===== src/rtl/x_ledser.sv =====
// x_ledser -- front-panel LED serializer.
//
// Snapshots the NLEDS-wide vector of flash-generator outputs and shifts it
// MSB-first into an external serial-in/parallel-out LED driver chain, then
// pulses the driver latch. Frames repeat on a refresh timer or on demand.
//
// Ports:
//   clock       in   system clock
//   reset_n     in   asynchronous active-low reset
//   leds        in   [NLEDS-1:0] LED states, 1 = LED on
//   force_req   in   request an immediate frame (level or pulse)
//   lamp_test   in   (only with LEDSER_LAMPTEST_EN) all-on capture + frame request
//   sclk        out  serial shift clock to the driver chain
//   sdat        out  serial data, stable H clocks either side of sclk rise
//   slat        out  driver latch strobe, active high
//   busy        out  frame in progress
//   frame_done  out  one-clock pulse on return to idle
//
// Optional feature macro: LEDSER_LAMPTEST_EN
//
// Parameters: NLEDS (2..64), SCKDIV (half-period H = 2**SCKDIV clocks),
// MXREF (refresh interval 2**MXREF clocks counted from frame load).

module x_ledser #(
  parameter int NLEDS  = 16,
  parameter int SCKDIV = 2,
  parameter int MXREF  = 17
) (
  input  logic             clock,
  input  logic             reset_n,
  input  logic [NLEDS-1:0] leds,
  input  logic             force_req,
`ifdef LEDSER_LAMPTEST_EN
  input  logic             lamp_test,
`endif
  output logic             sclk,
  output logic             sdat,
  output logic             slat,
  output logic             busy,
  output logic             frame_done
);

  localparam int BW = (NLEDS > 1) ? $clog2(NLEDS) : 1;
  localparam int RW = MXREF + 1;

  typedef enum logic [2:0] {
    ST_IDLE  = 3'd0,
    ST_LOAD  = 3'd1,
    ST_SHLO  = 3'd2,
    ST_SHHI  = 3'd3,
    ST_LATCH = 3'd4
  } state_t;

  state_t            state_r, state_nx_s;
  logic [SCKDIV-1:0] divcnt_r, div_nx_s;
  logic [BW-1:0]     bitcnt_r, bit_nx_s;
  logic [NLEDS-1:0]  sr_r, sr_nx_s;
  logic [RW-1:0]     rcnt_r, rcnt_nx_s;
  logic              pend_r, pend_nx_s;

  logic              sclk_nx_s, sdat_nx_s, slat_nx_s, busy_nx_s, done_nx_s;
  logic              tick_s, ref_done_s, set_req_s;
  logic [NLEDS-1:0]  cap_s;

  assign tick_s     = &divcnt_r;
  assign ref_done_s = rcnt_r[MXREF];

`ifdef LEDSER_LAMPTEST_EN
  logic lt_prev_r;

  // Previous lamp_test level, for rising-edge detection.
  always_ff @(posedge clock or negedge reset_n) begin
    if (!reset_n) begin
      lt_prev_r <= 1'b0;
    end else begin
      lt_prev_r <= lamp_test;
    end
  end

  assign set_req_s = force_req | (lamp_test & ~lt_prev_r);
  assign cap_s     = lamp_test ? {NLEDS{1'b1}} : leds;
`else
  assign set_req_s = force_req;
  assign cap_s     = leds;
`endif

  // Next-state, datapath and decoded-output logic.
  always_comb begin
    state_nx_s = ST_IDLE;
    div_nx_s   = divcnt_r + SCKDIV'(1);
    bit_nx_s   = bitcnt_r;
    sr_nx_s    = sr_r;

    case (state_r)
      ST_IDLE: begin
        div_nx_s = '0;
        // A saturated refresh counter starts the frame directly so the
        // interval is 2**MXREF counted clocks plus the single idle clock.
        if (pend_r || ref_done_s) begin
          state_nx_s = ST_LOAD;
        end else begin
          state_nx_s = ST_IDLE;
        end
      end
      ST_LOAD: begin
        sr_nx_s    = cap_s;
        div_nx_s   = '0;
        bit_nx_s   = '0;
        state_nx_s = ST_SHLO;
      end
      ST_SHLO: begin
        if (tick_s) begin
          state_nx_s = ST_SHHI;
        end else begin
          state_nx_s = ST_SHLO;
        end
      end
      ST_SHHI: begin
        if (tick_s) begin
          sr_nx_s  = {sr_r[NLEDS-2:0], 1'b0};
          bit_nx_s = bitcnt_r + BW'(1);
          if (bitcnt_r == BW'(NLEDS - 1)) begin
            state_nx_s = ST_LATCH;
          end else begin
            state_nx_s = ST_SHLO;
          end
        end else begin
          state_nx_s = ST_SHHI;
        end
      end
      ST_LATCH: begin
        if (tick_s) begin
          state_nx_s = ST_IDLE;
        end else begin
          state_nx_s = ST_LATCH;
        end
      end
      default: begin
        state_nx_s = ST_IDLE;
        div_nx_s   = '0;
        bit_nx_s   = '0;
      end
    endcase

    // Outputs are decoded from the next state so each pin moves on the
    // same edge as the state change it reflects.
    sclk_nx_s = 1'b0;
    sdat_nx_s = 1'b0;
    slat_nx_s = 1'b0;
    busy_nx_s = 1'b0;
    case (state_nx_s)
      ST_LOAD: begin
        busy_nx_s = 1'b1;
        sdat_nx_s = cap_s[NLEDS-1];
      end
      ST_SHLO: begin
        busy_nx_s = 1'b1;
        sdat_nx_s = sr_nx_s[NLEDS-1];
      end
      ST_SHHI: begin
        busy_nx_s = 1'b1;
        sclk_nx_s = 1'b1;
        sdat_nx_s = sr_nx_s[NLEDS-1];
      end
      ST_LATCH: begin
        busy_nx_s = 1'b1;
        slat_nx_s = 1'b1;
      end
      default: begin
        busy_nx_s = 1'b0;
      end
    endcase
    done_nx_s = (state_r == ST_LATCH) && (state_nx_s == ST_IDLE);

    // A request arriving during load itself must survive into the next frame.
    if (state_r == ST_LOAD) begin
      pend_nx_s = set_req_s;
    end else begin
      pend_nx_s = pend_r | set_req_s | ref_done_s;
    end

    // Cleared on the load-entry edge; saturates instead of wrapping.
    if (state_nx_s == ST_LOAD) begin
      rcnt_nx_s = '0;
    end else if (ref_done_s) begin
      rcnt_nx_s = rcnt_r;
    end else begin
      rcnt_nx_s = rcnt_r + RW'(1);
    end
  end

  // State, datapath and registered-output flops.
  always_ff @(posedge clock or negedge reset_n) begin
    if (!reset_n) begin
      state_r    <= ST_IDLE;
      divcnt_r   <= '0;
      bitcnt_r   <= '0;
      sr_r       <= '0;
      rcnt_r     <= '0;
      pend_r     <= 1'b1;
      sclk       <= 1'b0;
      sdat       <= 1'b0;
      slat       <= 1'b0;
      busy       <= 1'b0;
      frame_done <= 1'b0;
    end else begin
      state_r    <= state_nx_s;
      divcnt_r   <= div_nx_s;
      bitcnt_r   <= bit_nx_s;
      sr_r       <= sr_nx_s;
      rcnt_r     <= rcnt_nx_s;
      pend_r     <= pend_nx_s;
      sclk       <= sclk_nx_s;
      sdat       <= sdat_nx_s;
      slat       <= slat_nx_s;
      busy       <= busy_nx_s;
      frame_done <= done_nx_s;
    end
  end

endmodule


===== config.mk =====
export PLATFORM = ihp-sg13g2
export DESIGN_NAME = x_ledser
export DESIGN_NICKNAME = d
export VERILOG_FILES = /design/src/rtl/x_ledser.sv
export SDC_FILE = /design/constraint.sdc
export NUM_CORES = 1
export LEC_CHECK = 0
export BUFFER_PORTS_ARGS = -buffer_cell sg13g2_buf_2
export CORE_MARGIN = 20
export CORE_UTILIZATION = 50
export DETAILED_ROUTE_END_ITERATION = 10
export MAX_ROUTING_LAYER = Metal4
export PLACE_DENSITY = 0.76
export SLEW_MARGIN = 5
export SYNTH_ARGS = -nofsm -noshare
export SYNTH_HDL_FRONTEND = slang
export SYNTH_SLANG_ARGS = --single-unit

===== constraint.sdc =====
create_clock -name clock -period 1.35 [get_ports clock]
set_input_delay 0.0675 -clock clock [delete_from_list [all_inputs] [get_ports clock]]
set_output_delay 0.0675 -clock clock [all_outputs]
set_load 0.03 [all_outputs]

===== ihp-sg13g2_excerpts/config.mk =====
# From ihp-sg13g2/config.mk (excerpt)
# A value set with ?= is a default, which the design's own settings replace.
export DONT_USE_CELLS += \
sg13g2_lgcp_1 \
sg13g2_sighold \
sg13g2_slgcp_1 \
sg13g2_dfrbp_2
export IO_PLACER_V ?= Metal2
export IO_PLACER_H ?= Metal3
export CORE_MARGIN ?= 17.5
export PLACE_DENSITY ?= 0.65
export MIN_ROUTING_LAYER    ?= Metal2
export MAX_ROUTING_LAYER    ?= Metal5

===== ihp-sg13g2_excerpts/tech.lef =====
# From ihp-sg13g2/lef/sg13g2_tech.lef (excerpt)
LAYER Metal2
  TYPE ROUTING ;
  DIRECTION VERTICAL ;
  PITCH 0.48 ;
  WIDTH 0.20 ;
END Metal2
LAYER Metal3
  TYPE ROUTING ;
  DIRECTION HORIZONTAL ;
  PITCH 0.42 ;
  WIDTH 0.20 ;
END Metal3
LAYER Metal4
  TYPE ROUTING ;
  DIRECTION VERTICAL ;
  PITCH 0.48 ;
  WIDTH 0.20 ;
END Metal4
LAYER Metal5
  TYPE ROUTING ;
  DIRECTION HORIZONTAL ;
  PITCH 0.42 ;
  WIDTH 0.20 ;
END Metal5
# From ihp-sg13g2/lef/sg13g2_stdcell.lef (excerpt)
SITE CoreSite
  CLASS CORE ;
  SIZE 0.48 BY 3.78 ;
END CoreSite

===== ihp-sg13g2_excerpts/setRC.tcl =====
# From ihp-sg13g2/setRC.tcl (excerpt)
# Resistance in kohm and capacitance in pF, per um of wire. Final timing uses extracted values instead.
set_layer_rc -layer Metal2 -resistance 2.53519E-03 -capacitance 1.69121E-04
set_layer_rc -layer Metal3 -resistance 1.54329E-03 -capacitance 1.82832E-04
set_layer_rc -layer Metal4 -resistance 6.31424E-04 -capacitance 1.66454E-04
set_layer_rc -layer Metal5 -resistance 6.84051E-04 -capacitance 8.57431E-05
set_wire_rc -signal -resistance 2.07259E-03 -capacitance 1.73072E-04
set_wire_rc -clock -resistance 2.48603E-03 -capacitance 1.44812E-04

===== ihp-sg13g2_excerpts/cells.lib =====
/* Parts of the Liberty data used for synthesis and timing (excerpt, values as in the source).
   Cells: for some kinds of gate, the type with the most instances after synthesis (run 1). Some
   cells of the worst setup path after layout (run 1) are included. Some of that path's arcs have
   their delay table, with only the index points near the path's slews and loads. Where several
   tables fit an arc's edges, the slowest sets its delay; tables that set no delay on this path are
   left out. Everything else is left out. */
/* ihp-sg13g2/lib/sg13g2_stdcell_typ_1p20V_25C.lib */
library (sg13g2_stdcell_typ_1p20V_25C) {
  delay_model : table_lookup;
  capacitive_load_unit (1,pf);
  leakage_power_unit : "1pW";
  time_unit : "1ns";
  voltage_unit : "1V";
  input_threshold_pct_fall : 50;
  input_threshold_pct_rise : 50;
  nom_temperature : 25;
  nom_voltage : 1.2;
  output_threshold_pct_fall : 50;
  output_threshold_pct_rise : 50;
  slew_lower_threshold_pct_fall : 20;
  slew_lower_threshold_pct_rise : 20;
  slew_upper_threshold_pct_fall : 80;
  slew_upper_threshold_pct_rise : 80;
  operating_conditions (sg13g2_stdcell_typ_1p20V_25C) {
    process : 1;
    temperature : 25;
    voltage : 1.2;
  }
  lu_table_template (TIMING_DELAY_7x7ds1) {
    variable_1 : input_net_transition;
    variable_2 : total_output_net_capacitance;
  }
  cell (sg13g2_a21o_1) {
    area : 12.7008;
    pin (X) {
      direction : "output";
      function : "((A1*A2)+B1)";
      timing () {
        related_pin : "A2";
        timing_sense : positive_unate;
        timing_type : combinational;
        when : "!B1";
        cell_rise (TIMING_DELAY_7x7ds1) {
          index_1 ("0.0186, 0.0966");
          index_2 ("0.001, 0.0234");
          values ( \
            "0.0846909, 0.155278", \
            "0.117911, 0.188922" \
          );
        }
      }
    }
    pin (A1) {
      direction : "input";
      capacitance : 0.00271758;
    }
    pin (A2) {
      direction : "input";
      capacitance : 0.00280734;
    }
    pin (B1) {
      direction : "input";
      capacitance : 0.00263163;
    }
  }
  cell (sg13g2_a22oi_1) {
    area : 10.8486;
    cell_leakage_power : 138.865;
    pin (Y) {
      direction : "output";
      function : "!((A1*A2)+(B1*B2))";
    }
    pin (A1) {
      direction : "input";
      capacitance : 0.00310361;
    }
    pin (A2) {
      direction : "input";
      capacitance : 0.00309569;
    }
    pin (B1) {
      direction : "input";
      capacitance : 0.00303787;
    }
    pin (B2) {
      direction : "input";
      capacitance : 0.00301539;
    }
  }
  cell (sg13g2_and4_1) {
    area : 14.5152;
    pin (X) {
      direction : "output";
      function : "(A*B*C*D)";
      timing () {
        related_pin : "D";
        timing_sense : positive_unate;
        timing_type : combinational;
        cell_rise (TIMING_DELAY_7x7ds1) {
          index_1 ("0.0966, 0.174, 0.3294");
          index_2 ("0.001, 0.0234");
          values ( \
            "0.167619, 0.250848", \
            "0.188147, 0.272422", \
            "0.219707, 0.306693" \
          );
        }
      }
    }
    pin (A) {
      direction : "input";
      capacitance : 0.00236977;
    }
    pin (B) {
      direction : "input";
      capacitance : 0.00249579;
    }
    pin (C) {
      direction : "input";
      capacitance : 0.00249119;
    }
    pin (D) {
      direction : "input";
      capacitance : 0.00249915;
    }
  }
  cell (sg13g2_dfrbpq_1) {
    area : 48.9888;
    cell_leakage_power : 510.516;
    pin (Q) {
      direction : "output";
      function : "IQ";
      timing () {
        related_pin : "CLK";
        timing_sense : non_unate;
        timing_type : rising_edge;
        cell_rise (TIMING_DELAY_7x7ds1) {
          index_1 ("0.0186, 0.0966");
          index_2 ("0.001, 0.0234");
          values ( \
            "0.156312, 0.221556", \
            "0.193883, 0.259702" \
          );
        }
      }
    }
    pin (CLK) {
      direction : "input";
      capacitance : 0.00276968;
    }
    pin (D) {
      direction : "input";
      capacitance : 0.00141962;
    }
    pin (RESET_B) {
      direction : "input";
      capacitance : 0.00508666;
    }
    ff (IQ,IQN) {
      clear : "RESET_B'";
      clocked_on : "CLK";
      next_state : "D";
    }
  }
  cell (sg13g2_nand4_1) {
    area : 10.8864;
    pin (Y) {
      direction : "output";
      function : "!(A*B*C*D)";
      timing () {
        related_pin : "B";
        timing_sense : negative_unate;
        timing_type : combinational;
        cell_fall (TIMING_DELAY_7x7ds1) {
          index_1 ("0.0186, 0.0966, 0.174");
          index_2 ("0.001, 0.0234, 0.039");
          values ( \
            "0.0712232, 0.249198, 0.371532", \
            "0.0971045, 0.281225, 0.404159", \
            "0.115536, 0.311595, 0.435433" \
          );
        }
      }
    }
    pin (A) {
      direction : "input";
      capacitance : 0.00287103;
    }
    pin (B) {
      direction : "input";
      capacitance : 0.00301034;
    }
    pin (C) {
      direction : "input";
      capacitance : 0.00302907;
    }
    pin (D) {
      direction : "input";
      capacitance : 0.00299934;
    }
  }
  cell (sg13g2_nor2_1) {
    area : 7.2576;
    cell_leakage_power : 82.9235;
    pin (Y) {
      direction : "output";
      function : "!(A+B)";
    }
    pin (A) {
      direction : "input";
      capacitance : 0.00304068;
    }
    pin (B) {
      direction : "input";
      capacitance : 0.00291906;
    }
  }
  cell (sg13g2_nor4_2) {
    area : 21.7728;
    pin (Y) {
      direction : "output";
      function : "!(A+B+C+D)";
      timing () {
        related_pin : "A";
        timing_sense : negative_unate;
        timing_type : combinational;
        cell_rise (TIMING_DELAY_7x7ds1) {
          index_1 ("0.174, 0.3294, 0.6408");
          index_2 ("0.001, 0.0468, 0.078");
          values ( \
            "0.153314, 0.431654, 0.616906", \
            "0.175937, 0.465974, 0.651832", \
            "0.202236, 0.523651, 0.715443" \
          );
        }
      }
    }
    pin (A) {
      direction : "input";
      capacitance : 0.00575888;
    }
    pin (B) {
      direction : "input";
      capacitance : 0.00571716;
    }
    pin (C) {
      direction : "input";
      capacitance : 0.00567206;
    }
    pin (D) {
      direction : "input";
      capacitance : 0.00553397;
    }
  }
  cell (sg13g2_o21ai_1) {
    area : 9.072;
    cell_leakage_power : 126.64;
    pin (Y) {
      direction : "output";
      function : "!((A1+A2)*B1)";
    }
    pin (A1) {
      direction : "input";
      capacitance : 0.00337155;
    }
    pin (A2) {
      direction : "input";
      capacitance : 0.0033406;
    }
    pin (B1) {
      direction : "input";
      capacitance : 0.00320963;
    }
  }
}

Cells and area after synthesis (run 1), for the excerpt's cell types:

Instances and area
* dfrbpq_1: count 48, area 2351.5 um^2
* a22oi_1: count 33, area 358.0 um^2
* o21ai_1: count 29, area 263.1 um^2
* nor2_1: count 16, area 116.1 um^2
* nand4_1: count 5, area 54.4 um^2
* a21o_1: count 3, area 38.1 um^2
* nor4_2: count 2, area 43.5 um^2
* and4_1: count 2, area 29.0 um^2
* other types (20): count 113, area 1063.2 um^2
* total: count 251, area 4317.0 um^2

Cell delays on the worst setup path of the routed design (run 1):

With extracted wires. A load is pins plus wire; the timer also models wire resistance, so a delay can differ from the table's value at that load.

* path type: register to register
* clock arrival at the launching flip-flop: 0.2256 ns

Arc by arc
* dfrbpq_1: arc CLK -> Q, edges rise -> rise, input wire delay 0.0000 ns, input transition 0.0427 ns, load capacitance 0.0176 pF, cell delay 0.2163 ns, output arrival 0.4418 ns
* nand4_1: arc B -> Y, edges rise -> fall, input wire delay 0.0002 ns, input transition 0.0793 ns, load capacitance 0.0284 pF, cell delay 0.3131 ns, output arrival 0.7551 ns
* nor4_2: arc A -> Y, edges fall -> rise, input wire delay 0.0006 ns, input transition 0.3317 ns, load capacitance 0.0147 pF, cell delay 0.2631 ns, output arrival 1.0188 ns
* and4_1: arc D -> X, edges rise -> rise, input wire delay 0.0001 ns, input transition 0.1921 ns, load capacitance 0.0079 pF, cell delay 0.2180 ns, output arrival 1.2369 ns
* a21o_1: arc A2 -> X, edges rise -> rise, input wire delay 0.0000 ns, input transition 0.0570 ns, load capacitance 0.0024 pF, cell delay 0.1053 ns, output arrival 1.3423 ns

* data arrival time: 1.3423 ns
* required time: 1.4665 ns
* slack: 0.1242 ns

==> results of run 1 <==
-- worst max-delay path: cells and delay by family (launching register included) --
family | cells | cell delay (ps)
AO/OA/AOI/OAI | 1 | 110
flip-flops | 1 | 220
AND/OR/NAND/NOR | 3 | 790
-- registers in the layout, summed over array words and instances (netlist names) --
name / flops
rcnt_r: 18
sr_r: 16
bitcnt_r: 4
divcnt_r: 2
state_r: 2
busy: 1
frame_done: 1
pend_r: 1
sclk: 1
sdat: 1
slat: 1
-- per-stage QoR --
stage	instance area, um2	hold WS (ps)	total power, mW	cells
after floorplan	4320	120	3.30	251
final	4760	32.4	4.07	299
after CTS	4760	22.5	4.09	299
after detailed placement	4610	192	3.56	289
after global placement	4610	187	3.51	289
after global routing	4760	11.2	4.28	299
-- layer usage --
layer	share of wire	track usage
Metal2	0.51	0.140
Metal3	0.47	0.0958
Metal4	0.021	0
Metal5	0	-
-- timing repair --
| item | CTS | global route |
|---|---|---|
| resized for setup | 0 | 0 |
| setup buffers | 0 | 0 |
| hold buffers | 1 | 0 |
| endpoints found under the hold margin | 1 | 0 |
| endpoints found under the setup margin | 0 | 0 |
-- power by group --
part	total (mW)	switching, mW	internal (mW)
combinational	0.911	0.518	0.392
sequential	2.62	0.188	2.43
clock	0.536	0.291	0.245
-- cell type report --
| class | instances | area (um2) | share of cell area |
|---|---|---|---|
| multi-input combinational | 179 | 1790 | 0.375 |
| timing repair buffer | 52 | 432 | 0.0907 |
| sequential | 48 | 2350 | 0.494 |
| clock buffer | 9 | 131 | 0.0274 |
| inverter | 11 | 59.9 | 0.0126 |
-- Yosys cell counts (6+ instances only) --
library cell and count:
sg13g2_inv_1 11, sg13g2_and2_1 6, sg13g2_nand2_1 12, sg13g2_o21ai_1 29, sg13g2_xnor2_1 8, sg13g2_a21oi_1 11
sg13g2_a22oi_1 33, sg13g2_buf_1 7, sg13g2_nor4_1 11, sg13g2_nor3_1 13, sg13g2_dfrbpq_1 48, sg13g2_nor2_1 16
sg13g2_nand3_1 7
-- worst min-delay path by stage --
| stage | endpoint | slack [ps] |
|---|---|---|
| 2_1_floorplan | pend_r$_DFF_PN1_ | 120 |
| 3_3_place_gp | pend_r$_DFF_PN1_ | 190 |
| 3_5_place_dp | pend_r$_DFF_PN1_ | 190 |
| 4_1_cts | sr_r[11]$_DFFE_PN0P_ | 20 |
| 5_1_grt | sr_r[11]$_DFFE_PN0P_ | 10 |
| 6_report | sr_r[9]$_DFFE_PN0P_ | 30 |
-- cells by family (layout without fill, tap and decap cells) --
group                  count (synthesis)  count (layout)  share of synthesized area
multiplexers                           1               1                    0.00420
buffers and inverters                 24              72                     0.0420
flip-flops                            48              48                      0.545
XOR/XNOR                               8               8                     0.0269
AND/OR/NAND/NOR                       94              94                      0.206
AO/OA/AOI/OAI                         76              76                      0.176
==> flow_summary.rst, run 1 <==
.. list-table::
   :header-rows: 1

   * - Metric
     - Value
   * - Run status
     - complete, no violations
   * - Routed length on Metal3
     - 3.37 mm
   * - Largest stage delay, worst path
     - 310 ps
   * - H-Tree Depth
     - 3
   * - Congestion Overflow GR
     - 0
   * - Antenna violations before repair
     - 0
   * - Final Hold Violating Endpoints
     - 0
   * - Clock-pin transition on the worst setup and hold timing paths
     - approximately 40 ps
   * - Crit Reg-Reg Endpoint
     - rcnt_r[17]$_DFF_PN0_
   * - Depth of the worst hold-timing path
     - 3
   * - Actual slew at the worst max-slew pin
     - 344 ps
   * - Count of nets after finishing
     - 320
   * - Area contributors post-synth
     - sg13g2_dfrbpq_1, sg13g2_a22oi_1, sg13g2_o21ai_1, sg13g2_nor4_1, sg13g2_nor3_1
   * - Vias per inst
     - 6.76
   * - Skew-Pair Late Insertion Delay
     - about 230 ps
   * - Metal2 wire length
     - 3.65 mm
   * - Number of diodes added for antenna fixing
     - 0
   * - Syn Std Cell Area
     - ~4300 um2
   * - Total Wirelength
     - 7.17 mm
   * - Total number of vias
     - 2,020
   * - Peak supply drop
     - 0.00724 V
   * - Post-Synthesis Cells
     - 251
   * - Tightest Hold Check Type
     - primary input to flip-flop
   * - Clock tree from TritonCTS
     - done
   * - Post-Synthesis Net Count
     - 270
   * - Library cell with the largest summed area after synthesis
     - sg13g2_dfrbpq_1
   * - Cell-by-cell listing of the critical path
     - nand4_1 > nor4_2 > and4_1 > a21o_1
   * - Number of clock sinks
     - 48
   * - Final critical path time including I/O delays and setup
     - 1230 ps
   * - Final Max Tran Viols
     - 0
   * - Initial Util
     - 0.536
   * - Half-perimeter wire length after detailed placement
     - 5.39 mm
   * - Global routing usage summed across all routing layers
     - 0.0802
   * - Unrepaired setup endpoints after global routing
     - false
   * - Share of synthesized area occupied by flip-flops and latches
     - 0.545
   * - Category of the worst setup path capture point
     - flip-flop
   * - Floorplan die width
     - 133 um
   * - Synthesized area divided by synthesized cell count
     - 17.2 um2
   * - Number of fill cells in the layout
     - 450
   * - Synthesis Warnings
     - 1
   * - WL/cell
     - between 20 and 25 um
   * - Arrival time at the worst endpoint
     - 1340 ps
   * - Number of global-route vias before repair
     - approximately 2,000
   * - Area fraction of the dominant cell type after synthesis
     - 0.545
   * - Most used cells in the layout excluding fill and tap cells
     - sg13g2_dfrbpq_1, sg13g2_a22oi_1, sg13g2_o21ai_1, sg13g2_buf_1, sg13g2_buf_2
   * - Synth cell types
     - 28
   * - Number of antenna-violating nets in the routed design
     - 0
   * - Reg2reg start
     - rcnt_r[1]$_DFFE_PN0P_
   * - Worst Path Class, Setup
     - flip-flop to flip-flop
   * - Setup clock skew after layout
     - ~6.1 ps
   * - Number of core rows
     - 23
   * - Number of cells traversed by the worst register-to-register path
     - 4
   * - Start point of the critical path
     - rcnt_r[1]$_DFFE_PN0P_
   * - Number of search-and-repair iterations in the first detailed-routing pass
     - 4
   * - CP Max Fanout
     - 5
   * - Final setup violation count
     - 0
   * - Setup TNS
     - 0 ps
   * - Area growth from synthesis to layout
     - 10.2%
   * - Maximum number of pins on one net before global-route repair
     - 9
   * - Setup crit end
     - rcnt_r[17]$_DFF_PN0_
   * - Die Y
     - approximately 130 um
   * - Area of the core
     - slightly above 8000 um2
   * - Post-placement worst setup slack
     - 132 ps
   * - Ratio of cells with drive above 1 in the final layout
     - 0.127
   * - PD cells
     - between 800 and 900 nW/um2
   * - Required time of the worst setup path
     - 1470 ps
   * - Origin of the worst min-delay path
     - leds[9]
   * - Final cell utilization of the core
     - 0.591
   * - Remaining design rule violation count
     - 0
   * - Launching element type of the critical path
     - flip-flop
   * - Final weighted congestion in routability-driven placement
     - 0.613
   * - Cell with the largest stage delay on the worst path
     - sg13g2_nand4_1
   * - Wire length on Metal4
     - approximately 150 um
   * - CTS max path bufs
     - 2
   * - Most used flip-flop cell after synthesis
     - sg13g2_dfrbpq_1
   * - Seq cells post-synth
     - 48
   * - Number of clock buffers inserted by TritonCTS
     - 9
   * - Leading cell type in the layout, fill and taps excluded
     - sg13g2_dfrbpq_1
   * - Clock root buffer
     - sg13g2_buf_4
   * - Worst reg2reg setup slack
     - 120 ps
   * - Tap cells
     - 0
   * - Die area
     - 17,700 um2
   * - First-pass GRT wire length
     - 11.7 mm
   * - Number of max-fanout violations in the final report
     - 0
   * - Number of primary I/O pins
     - 24
   * - Static leakage
     - 224 nW
   * - Final Cycle Share
     - 0.908
   * - Worst Slack Setup Final
     - roughly 120 ps
   * - Achievable frequency
     - 816 MHz
   * - Relative max-transition margin
     - 0.863
   * - Number of I/O port buffers
     - 23
   * - Max capacitance violation total
     - 0
   * - Number of violations reported at the end of detailed-routing iteration 0
     - 124
Power figures use the tool's default switching activity.
==> run 2, diff against run 1 <==
--- a/config.mk
+++ b/config.mk
@@ -7,10 +7,10 @@
 export LEC_CHECK = 0
 export BUFFER_PORTS_ARGS = -buffer_cell sg13g2_buf_2
 export CORE_MARGIN = 20
-export CORE_UTILIZATION = 50
+export CORE_UTILIZATION = 51
 export DETAILED_ROUTE_END_ITERATION = 10
 export MAX_ROUTING_LAYER = Metal4
-export PLACE_DENSITY = 0.76
+export PLACE_DENSITY = 0.77
 export SLEW_MARGIN = 5
 export SYNTH_ARGS = -nofsm -noshare
 export SYNTH_HDL_FRONTEND = slang
==> constraint.sdc (replaced) <==
create_clock -name clock -period 1.6 [get_ports clock]
set_input_delay 0.08 -clock clock [delete_from_list [all_inputs] [get_ports clock]]
set_output_delay 0.08 -clock clock [all_outputs]
set_load 0.03 [all_outputs]
==> flow_summary.rst, run 2 (same netlist as run 1, synthesis figures left out) <==
.. list-table::
   :header-rows: 1

   * - Metric
     - Value
   * - Flop pwr share
     - 0.644 (was 0.645)
   * - Tightest Hold Check Type
     - primary input to flip-flop (unchanged)
   * - Total number of vias
     - 2,018 (was 2,020)
   * - Category of the worst setup path capture point
     - flip-flop (unchanged)
   * - Worst reg2reg setup slack
     - 270 ps (was 120 ps)
   * - Ratio of cells with drive above 1 in the final layout
     - 0.123 (was 0.127)
   * - Required time of the worst setup path
     - 1690 ps (was 1470 ps)
   * - Cell area reported after detailed placement
     - 4610 um2 (about the same)
   * - Final cell utilization of the core
     - 0.599 (was 0.591)
   * - Clock-pin transition on the worst setup and hold timing paths
     - 50 ps (was 40 ps)
   * - Crit Reg-Reg Endpoint
     - rcnt_r[12]$_DFFE_PN0P_ (was rcnt_r[17]$_DFF_PN0_)
   * - Switching power
     - 0.862 mW (was 0.997 mW)
   * - Vias per inst
     - 6.73 (was 6.76)
   * - Combined area of the multi-input logic cells
     - 1790 um2 (unchanged)
   * - Most used cells in the layout excluding fill and tap cells
     - sg13g2_dfrbpq_1, sg13g2_a22oi_1, sg13g2_o21ai_1, sg13g2_buf_1, sg13g2_buf_2 (unchanged)
   * - Number of core rows
     - 23 (unchanged)
   * - Leading cell type in the layout, fill and taps excluded
     - sg13g2_dfrbpq_1 (unchanged)
   * - Count of nets after finishing
     - 321 (was 320)
   * - Initial Util
     - 0.542 (was 0.536)
   * - Reg with most FFs
     - rcnt_r (unchanged)
   * - Fin cells
     - 300 (was 299)
   * - Number of primary I/O pins
     - 24 (unchanged)
   * - Largest stage delay, worst path
     - 350 ps (was 310 ps)
   * - Final Cycle Share
     - 0.830 (was 0.908)
   * - Tap cells
     - 0 (unchanged)
   * - Launching element type of the critical path
     - flip-flop (unchanged)
   * - Peak supply drop
     - 0.00828 V (was 0.00724 V)
   * - Achievable frequency
     - 753 MHz (was 816 MHz)
   * - Run status
     - complete, no violations (unchanged)
   * - Final critical path time including I/O delays and setup
     - 1330 ps (was 1230 ps)
   * - Number of search-and-repair iterations in the first detailed-routing pass
     - 4 (unchanged)
   * - First-pass GRT wire length
     - 12.5 mm (was 11.7 mm)
   * - FF/Latch Area
     - 2350 um2 (unchanged)
   * - Depth of the worst hold-timing path
     - 3 (unchanged)
   * - Arrival time at the worst endpoint
     - 1420 ps (was 1340 ps)
   * - Critical path's top delay family
     - simple AND/OR/NAND/NOR gates (unchanged)
   * - Global routing usage summed across all routing layers
     - 0.0872 (was 0.0802)
   * - Instance count after placement with tap cells included
     - 289 (unchanged)
   * - Actual slew at the worst max-slew pin
     - 349 ps (was 344 ps)
   * - Hold endpoint
     - sr_r[13]$_DFFE_PN0P_ (was sr_r[9]$_DFFE_PN0P_)
   * - Final Hold Violating Endpoints
     - 0 (unchanged)
   * - Number of fill cells in the layout
     - 413 (was 450)
   * - Static leakage
     - 224 nW (about the same)
   * - Flip-flop count of the largest register, all copies and words added
     - 18 (unchanged)
   * - Clock root buffer
     - sg13g2_buf_4 (unchanged)
   * - Regs by FF count
     - rcnt_r x18, sr_r x16, bitcnt_r x4 (unchanged)
   * - Worst Path Class, Setup
     - flip-flop to flip-flop (unchanged)
   * - Origin of the worst min-delay path
     - leds[13] (was leds[9])
   * - Max capacitance violation total
     - 0 (unchanged)
   * - Number of max-fanout violations in the final report
     - 0 (unchanged)
   * - Number of antenna-violating nets in the routed design
     - 0 (unchanged)
   * - Half-perimeter wire length after detailed placement
     - 5.68 mm (was 5.39 mm)
   * - Setup TNS
     - 0 ps (unchanged)
   * - Clock tree from TritonCTS
     - done (unchanged)
   * - Number of global-route vias before repair
     - 2,046 (was 2,025)
   * - CTS max path bufs
     - 2 (unchanged)
   * - Number of diodes added for antenna fixing
     - 0 (unchanged)
   * - PD cells
     - 724 nW/um2 (was 855 nW/um2)
   * - Reg2reg start
     - rcnt_r[1]$_DFFE_PN0P_ (unchanged)
   * - Final Max Tran Viols
     - 0 (unchanged)
   * - Number of violations reported at the end of detailed-routing iteration 0
     - 146 (was 124)
   * - Remaining design rule violation count
     - 0 (unchanged)
   * - Congestion Overflow GR
     - 0 (unchanged)
   * - Number of clock sinks
     - 48 (unchanged)
   * - Number of buffers and inverters on the critical path
     - 0 (unchanged)
   * - Maximum number of pins on one net before global-route repair
     - 9 (unchanged)
   * - Combinational fraction of design power
     - 0.223 (was 0.224)
   * - Cell with the largest stage delay on the worst path
     - sg13g2_nor3_1 (was sg13g2_nand4_1)
   * - Unrepaired setup endpoints after global routing
     - false (unchanged)
   * - Area of the core
     - 7970 um2 (was 8050 um2)
   * - Final weighted congestion in routability-driven placement
     - 0.609 (was 0.613)
   * - # resized after CTS
     - 0 (unchanged)
   * - Cell-by-cell listing of the critical path
     - nand4_1 > nor3_1 > a21oi_1 > nor4_1 (was nand4_1 > nor4_2 > and4_1 > a21o_1)
   * - WL/cell
     - 25.1 um (was 24.0 um)
   * - Floorplan die width
     - 132 um (was 133 um)
   * - Cell-internal power
     - 2.59 mW (was 3.07 mW)
   * - CP Max Fanout
     - 5 (unchanged)
   * - H-Tree Depth
     - 3 (unchanged)
   * - Total Wirelength
     - 7.54 mm (was 7.17 mm)
   * - Final setup violation count
     - 0 (unchanged)
   * - Number of cells traversed by the worst register-to-register path
     - 4 (unchanged)
   * - Fraction of power spent switching nets
     - 0.250 (was 0.245)
   * - Skew-Pair Late Insertion Delay
     - 230 ps (about the same)
   * - Portion of total power attributed to the clock network
     - 0.133 (was 0.132)
   * - Relative max-transition margin
     - 0.861 (was 0.863)
   * - Antenna violations before repair
     - 0 (unchanged)
   * - Die area
     - 17,400 um2 (was 17,700 um2)
   * - Area growth from synthesis to layout
     - 10.5% (was 10.2%)
   * - Post-route cell area
     - 4770 um2 (was 4760 um2)
   * - Number of I/O port buffers
     - 23 (unchanged)
   * - Setup clock skew after layout
     - 7.73 ps (was 6.14 ps)
   * - Number of clock buffers inserted by TritonCTS
     - 9 (unchanged)
   * - Die Y
     - 132 um (was 133 um)
[run 2: cell count changes in the layout (fill, tap and decap cells not counted), sizes merged]
cell | previous run | this run
dlygate4sd3 | 1 | 2
[run 2: area by class of cell]
class                      count  share of cell area
inverter                      11              0.0125
multi-input combinational    179               0.374
timing repair buffer          53              0.0935
clock buffer                   9              0.0274
sequential                    48               0.493
[run 2: what timing repair did]
item                      4_1_cts  5_1_grt
hold endpoints to repair        1        1
setup buffers                   0        0
hold buffers                    1        1
[run 2: stage by stage]
stage	power [mW]	hold slack, ps	setup WS, ps
after CTS	3.47	3.06	296
after detailed placement	3.01	198	328
after global routing	3.64	21.4	197
final	3.46	43.7	272
after floorplan	2.79	133	537
after global placement	2.97	199	430
[run 2: tightest hold or removal path, cell delays in order]
cell,delay [ps]
sg13g2_buf_2,50
sg13g2_a22oi_1,50
sg13g2_o21ai_1,30
[run 2: worst max path at each step]
stage                           from                     end  slack, ps  depth (start not counted)
4_1_cts        rcnt_r[1]$_DFFE_PN0P_  rcnt_r[12]$_DFFE_PN0P_        300                          4
3_3_place_gp    state_r[1]$_DFF_PN0_          sdat$_DFF_PN0_        430                          6
3_5_place_dp   rcnt_r[1]$_DFFE_PN0P_  rcnt_r[12]$_DFFE_PN0P_        330                          4
5_1_grt        rcnt_r[1]$_DFFE_PN0P_  rcnt_r[12]$_DFFE_PN0P_        200                          4
6_report       rcnt_r[1]$_DFFE_PN0P_  rcnt_r[12]$_DFFE_PN0P_        270                          4
2_1_floorplan         slat$_DFF_PN0_    sr_r[10]$_DFFE_PN0P_        540                          6
[run 2: routing by layer]
metal	global-route usage	vias to the layer above	wire, um
Metal3	0.0979	32	3480
Metal4	0.00243	0	199
Metal1	-	1059	-
Metal2	0.158	927	3860
Metal5	-	-	0
[run 2: power by group through the flow]
stage	clock (mW)	combinational, mW	sequential (mW)
4_1_cts	0.477	0.770	2.22
6_report	0.458	0.772	2.23
3_3_place_gp	0	0.737	2.23
5_1_grt	0.518	0.876	2.25
2_1_floorplan	0	0.567	2.22
3_5_place_dp	0	0.767	2.24
==> run 3, diff against run 2 <==
--- a/config.mk
+++ b/config.mk
@@ -5,12 +5,13 @@
 export SDC_FILE = /design/constraint.sdc
 export NUM_CORES = 1
 export LEC_CHECK = 0
+export ABC_AREA = 1
 export BUFFER_PORTS_ARGS = -buffer_cell sg13g2_buf_2
 export CORE_MARGIN = 20
 export CORE_UTILIZATION = 51
 export DETAILED_ROUTE_END_ITERATION = 10
 export MAX_ROUTING_LAYER = Metal4
-export PLACE_DENSITY = 0.77
+export PLACE_DENSITY = 0.78
 export SLEW_MARGIN = 5
 export SYNTH_ARGS = -nofsm -noshare
 export SYNTH_HDL_FRONTEND = slang
==> constraint.sdc (replaced) <==
create_clock -name clock -period 1.3 [get_ports clock]
set_input_delay 0.065 -clock clock [delete_from_list [all_inputs] [get_ports clock]]
set_output_delay 0.065 -clock clock [all_outputs]
set_load 0.03 [all_outputs]
==> flow_summary.rst, run 3 <==
.. list-table::
   :header-rows: 1

   * - Metric
     - Value
   * - Run status
     - finished, violations left (was complete, no violations)
   * - Failing checks
     - setup timing
   * - Final cell utilization of the core
     - 0.633 (was 0.599)
   * - Static leakage
     - 188 nW (was 224 nW)
   * - Unrepaired setup endpoints after global routing
     - true (was false)
   * - Critical path's top delay family
     - simple AND/OR/NAND/NOR gates (unchanged)
   * - First-pass GRT wire length
     - 10.6 mm (was 12.5 mm)
   * - Cell with the most instances after synthesis
     - sg13g2_nand2_1 (was sg13g2_dfrbpq_1)
   * - Total number of vias
     - 1,821 (was 2,018)
   * - PD cells
     - 963 nW/um2 (was 724 nW/um2)
   * - Skew-Pair Late Insertion Delay
     - 220 ps (was 230 ps)
   * - Number of core rows
     - 22 (was 23)
   * - Final weighted congestion in routability-driven placement
     - 0.578 (was 0.609)
   * - Reg with most FFs
     - rcnt_r (unchanged)
   * - Most used cells in the layout excluding fill and tap cells
     - sg13g2_nand2_1, sg13g2_dfrbpq_1, sg13g2_inv_1, sg13g2_buf_1, sg13g2_buf_2 (was sg13g2_dfrbpq_1, sg13g2_a22oi_1, sg13g2_o21ai_1, sg13g2_buf_1, sg13g2_buf_2)
   * - WL/cell
     - 19.8 um (was 25.1 um)
   * - H-Tree Depth
     - 3 (unchanged)
   * - Compound-gate portion of the synthesized area
     - 0.105 (was 0.176)
   * - Number of antenna-violating nets in the routed design
     - 0 (unchanged)
   * - Post-route cell area
     - 4630 um2 (was 4770 um2)
   * - Wire length on Metal4
     - 163 um (was 199 um)
   * - Total Wirelength
     - 6.41 mm (was 7.54 mm)
   * - Max capacitance violation total
     - 0 (unchanged)
   * - Relative max-transition margin
     - 0.911 (was 0.861)
   * - Area contributors post-synth
     - sg13g2_dfrbpq_1, sg13g2_nand2_1, sg13g2_inv_1, sg13g2_nor2_1, sg13g2_a22oi_1 (was sg13g2_dfrbpq_1, sg13g2_a22oi_1, sg13g2_o21ai_1, sg13g2_nor4_1, sg13g2_nor3_1)
   * - Final Max Tran Viols
     - 0 (unchanged)
   * - Post-Synthesis Net Count
     - 274 (was 270)
   * - Number of clock sinks
     - 48 (unchanged)
   * - Post-Synthesis Cells
     - 255 (was 251)
   * - Number of global-route vias before repair
     - 1,843 (was 2,046)
   * - Number of search-and-repair iterations in the first detailed-routing pass
     - 4 (unchanged)
   * - Number of buffers and inverters on the critical path
     - 0 (unchanged)
   * - Congestion Overflow GR
     - 0 (unchanged)
   * - Die area
     - 16,500 um2 (was 17,400 um2)
   * - Crit-path most repeated cell
     - sg13g2_nor3_2
   * - Synthesis Warnings
     - 1 (unchanged)
   * - Clock tree from TritonCTS
     - done (unchanged)
   * - Category of the worst setup path capture point
     - flip-flop (unchanged)
   * - Worst Slack Setup Final
     - -23.4 ps (was 272 ps)
   * - Xor/xnor share of the synthesized area
     - 0.00364 (was 0.0269)
   * - Die Y
     - 128 um (was 132 um)
   * - Maximum number of pins on one net before global-route repair
     - 9 (unchanged)
   * - Cell with the largest stage delay on the worst path
     - sg13g2_dfrbpq_2 (was sg13g2_nor3_1)
   * - Global routing usage summed across all routing layers
     - 0.0805 (was 0.0872)
   * - Worst Path Class, Setup
     - flip-flop to flip-flop (unchanged)
   * - Cell-by-cell listing of the critical path
     - nand2_2 > nor3_2 > nand4_1 > nor3_2 > nand4_1 > nor3_2 > nand3_1 > nand2b_2 > nand3_1 > nand2_1 (was nand4_1 > nor3_1 > a21oi_1 > nor4_1)
   * - Final Cycle Share
     - 1.02 (was 0.830)
   * - Number of clock buffers inserted by TritonCTS
     - 9 (unchanged)
   * - Setup clock skew after layout
     - 6.20 ps (was 7.73 ps)
   * - Count of nets after finishing
     - 337 (was 321)
   * - Synth cell types
     - 18 (was 28)
   * - Actual slew at the worst max-slew pin
     - 222 ps (was 349 ps)
   * - CTS max path bufs
     - 2 (unchanged)
   * - Basic-gate share of the synthesized area counting and, or, nand and nor cells
     - 0.225 (was 0.206)
   * - Syn Std Cell Area
     - 3990 um2 (was 4320 um2)
   * - Initial Util
     - 0.546 (was 0.542)
   * - CP Max Fanout
     - 4 (was 5)
   * - Number of diodes added for antenna fixing
     - 0 (unchanged)
   * - Area of the core
     - 7300 um2 (was 7970 um2)
   * - Regs by FF count
     - rcnt_r x18, sr_r x16, bitcnt_r x4 (unchanged)
   * - Clock root buffer
     - sg13g2_buf_4 (unchanged)
   * - Most common library cells after synthesis
     - sg13g2_nand2_1, sg13g2_dfrbpq_1, sg13g2_inv_1, sg13g2_nor2_1, sg13g2_o21ai_1 (was sg13g2_dfrbpq_1, sg13g2_a22oi_1, sg13g2_o21ai_1, sg13g2_nor2_1, sg13g2_nor3_1)
   * - Required time of the worst setup path
     - 1410 ps (was 1690 ps)
   * - Cell area reported after detailed placement
     - 4320 um2 (was 4610 um2)
   * - Final critical path time including I/O delays and setup
     - 1320 ps (was 1330 ps)
   * - Leading cell type in the layout, fill and taps excluded
     - sg13g2_nand2_1 (was sg13g2_dfrbpq_1)
   * - Routed length on Metal3
     - 2.49 mm (was 3.48 mm)
   * - Area growth from synthesis to layout
     - 16.1% (was 10.5%)
   * - Clock-pin transition on the worst setup and hold timing paths
     - 50 ps (about the same)
   * - Remaining design rule violation count
     - 0 (unchanged)
   * - Number of violations reported at the end of detailed-routing iteration 0
     - 74 (was 146)
   * - Largest stage delay, worst path
     - 190 ps (was 350 ps)
   * - Tap cells
     - 0 (unchanged)
   * - Share of synthesized area occupied by flip-flops and latches
     - 0.590 (was 0.545)
   * - Combinational family with the most area after synthesis
     - simple AND/OR/NAND/NOR gates (unchanged)
   * - Number of max-fanout violations in the final report
     - 0 (unchanged)
   * - Peak supply drop
     - 0.00965 V (was 0.00828 V)
   * - Share of cell area taken by muxes after synthesis
     - 0 (was 0.00420)
   * - Tightest Hold Check Type
     - primary input to flip-flop (unchanged)
   * - Launching element type of the critical path
     - flip-flop (unchanged)
   * - Achievable frequency
     - 756 MHz (was 753 MHz)
   * - Most used flip-flop cell after synthesis
     - sg13g2_dfrbpq_1 (unchanged)
   * - Library cell with the largest summed area after synthesis
     - sg13g2_dfrbpq_1 (unchanged)
   * - Antenna violations before repair
     - 0 (unchanged)
   * - Half-perimeter wire length after detailed placement
     - 4.80 mm (was 5.68 mm)
   * - Area fraction of the dominant cell type after synthesis
     - 0.590 (was 0.545)
   * - Final Hold Violating Endpoints
     - 0 (unchanged)
   * - Arrival time at the worst endpoint
     - 1430 ps (was 1420 ps)
   * - Seq cells post-synth
     - 48 (unchanged)
   * - Final setup violation count
     - 3 (was 0)
   * - Synthesized area divided by synthesized cell count
     - 15.6 um2 (was 17.2 um2)
   * - Floorplan die width
     - 128 um (was 132 um)
   * - Ratio of cells with drive above 1 in the final layout
     - 0.161 (was 0.123)
   * - Number of primary I/O pins
     - 24 (unchanged)
   * - Vias per inst
     - 5.64 (was 6.73)
   * - Number of I/O port buffers
     - 23 (unchanged)
   * - Metal2 wire length
     - 3.76 mm (was 3.86 mm)
   * - Flip-flop count of the largest register, all copies and words added
     - 18 (unchanged)
## run 3: tightest hold or removal path: cells and delay by family
family	cells	cell delay (ps)
buf+inv	2	90
compound gates	1	60
## run 3: final timing paths
kind	startpoint	to	slack, ps	cells past startpoint
setup reg to reg	rcnt_r[1]$_DFFE_PN0P_	rcnt_r[16]$_DFFE_PN0P_	-20	10
setup / recovery	rcnt_r[1]$_DFFE_PN0P_	rcnt_r[16]$_DFFE_PN0P_	-20	10
hold / removal	leds[0]	sr_r[0]$_DFFE_PN0P_	20	3
max in group asynchronous	reset_n	slat$_DFF_PN0_	790	3
min in group asynchronous	reset_n	rcnt_r[12]$_DFFE_PN0P_	80	1
hold reg to reg	divcnt_r[0]$_DFF_PN0_	divcnt_r[0]$_DFF_PN0_	280	1
## run 3: what timing repair did
item,in CTS,in global routing
setup buffers,12,1
pin swaps,0,3
endpoints found under the setup margin,4,11
hold endpoints to repair,1,0
hold buffers,1,0
resized for setup,1,9
gates cloned,0,0
## run 3: cell families (layout without fill, tap and decap cells)
group	Yosys count	in the layout
simple gates	111	111
buf+inv	52	120
flops	48	48
compound gates	43	43
xor+xnor	1	1
## run 3: metrics by stage
| step | TNS, ps | hold slack, ps | cells | power, mW | setup slack (ps) |
|---|---|---|---|---|---|
| final | -44.0 | 22.0 | 323 | 4.45 | -23.4 |
| after global routing | -752 | 3.30 | 323 | 4.71 | -163 |
| after floorplan | -40.9 | 118 | 255 | 3.47 | -26.6 |
| after detailed placement | -17.1 | 193 | 294 | 3.78 | -10.0 |
| after global placement | 0 | 185 | 294 | 3.74 | 31.8 |
| after CTS | -7.70 | 15.2 | 323 | 4.46 | -7.70 |
## run 3: final cells by class
cell class	count	area, um2
clock buffer	16	181
fill	382	2680
inverter	46	259
multi-input combinational	155	1350
sequential	48	2360
timing repair buffer	58	484
## run 3: power breakdown
group | switching (mW) | total (mW) | internal [mW]
combinational | 0.632 | 1.02 | 0.389
sequential | 0.148 | 2.80 | 2.65
clock | 0.315 | 0.630 | 0.315
total | 1.09 | 4.45 | 3.36
## run 3: layer usage
metal,share of wire,global-route usage
Metal3,0.39,0.0798
Metal5,0,-
Metal4,0.025,0
Metal2,0.59,0.162
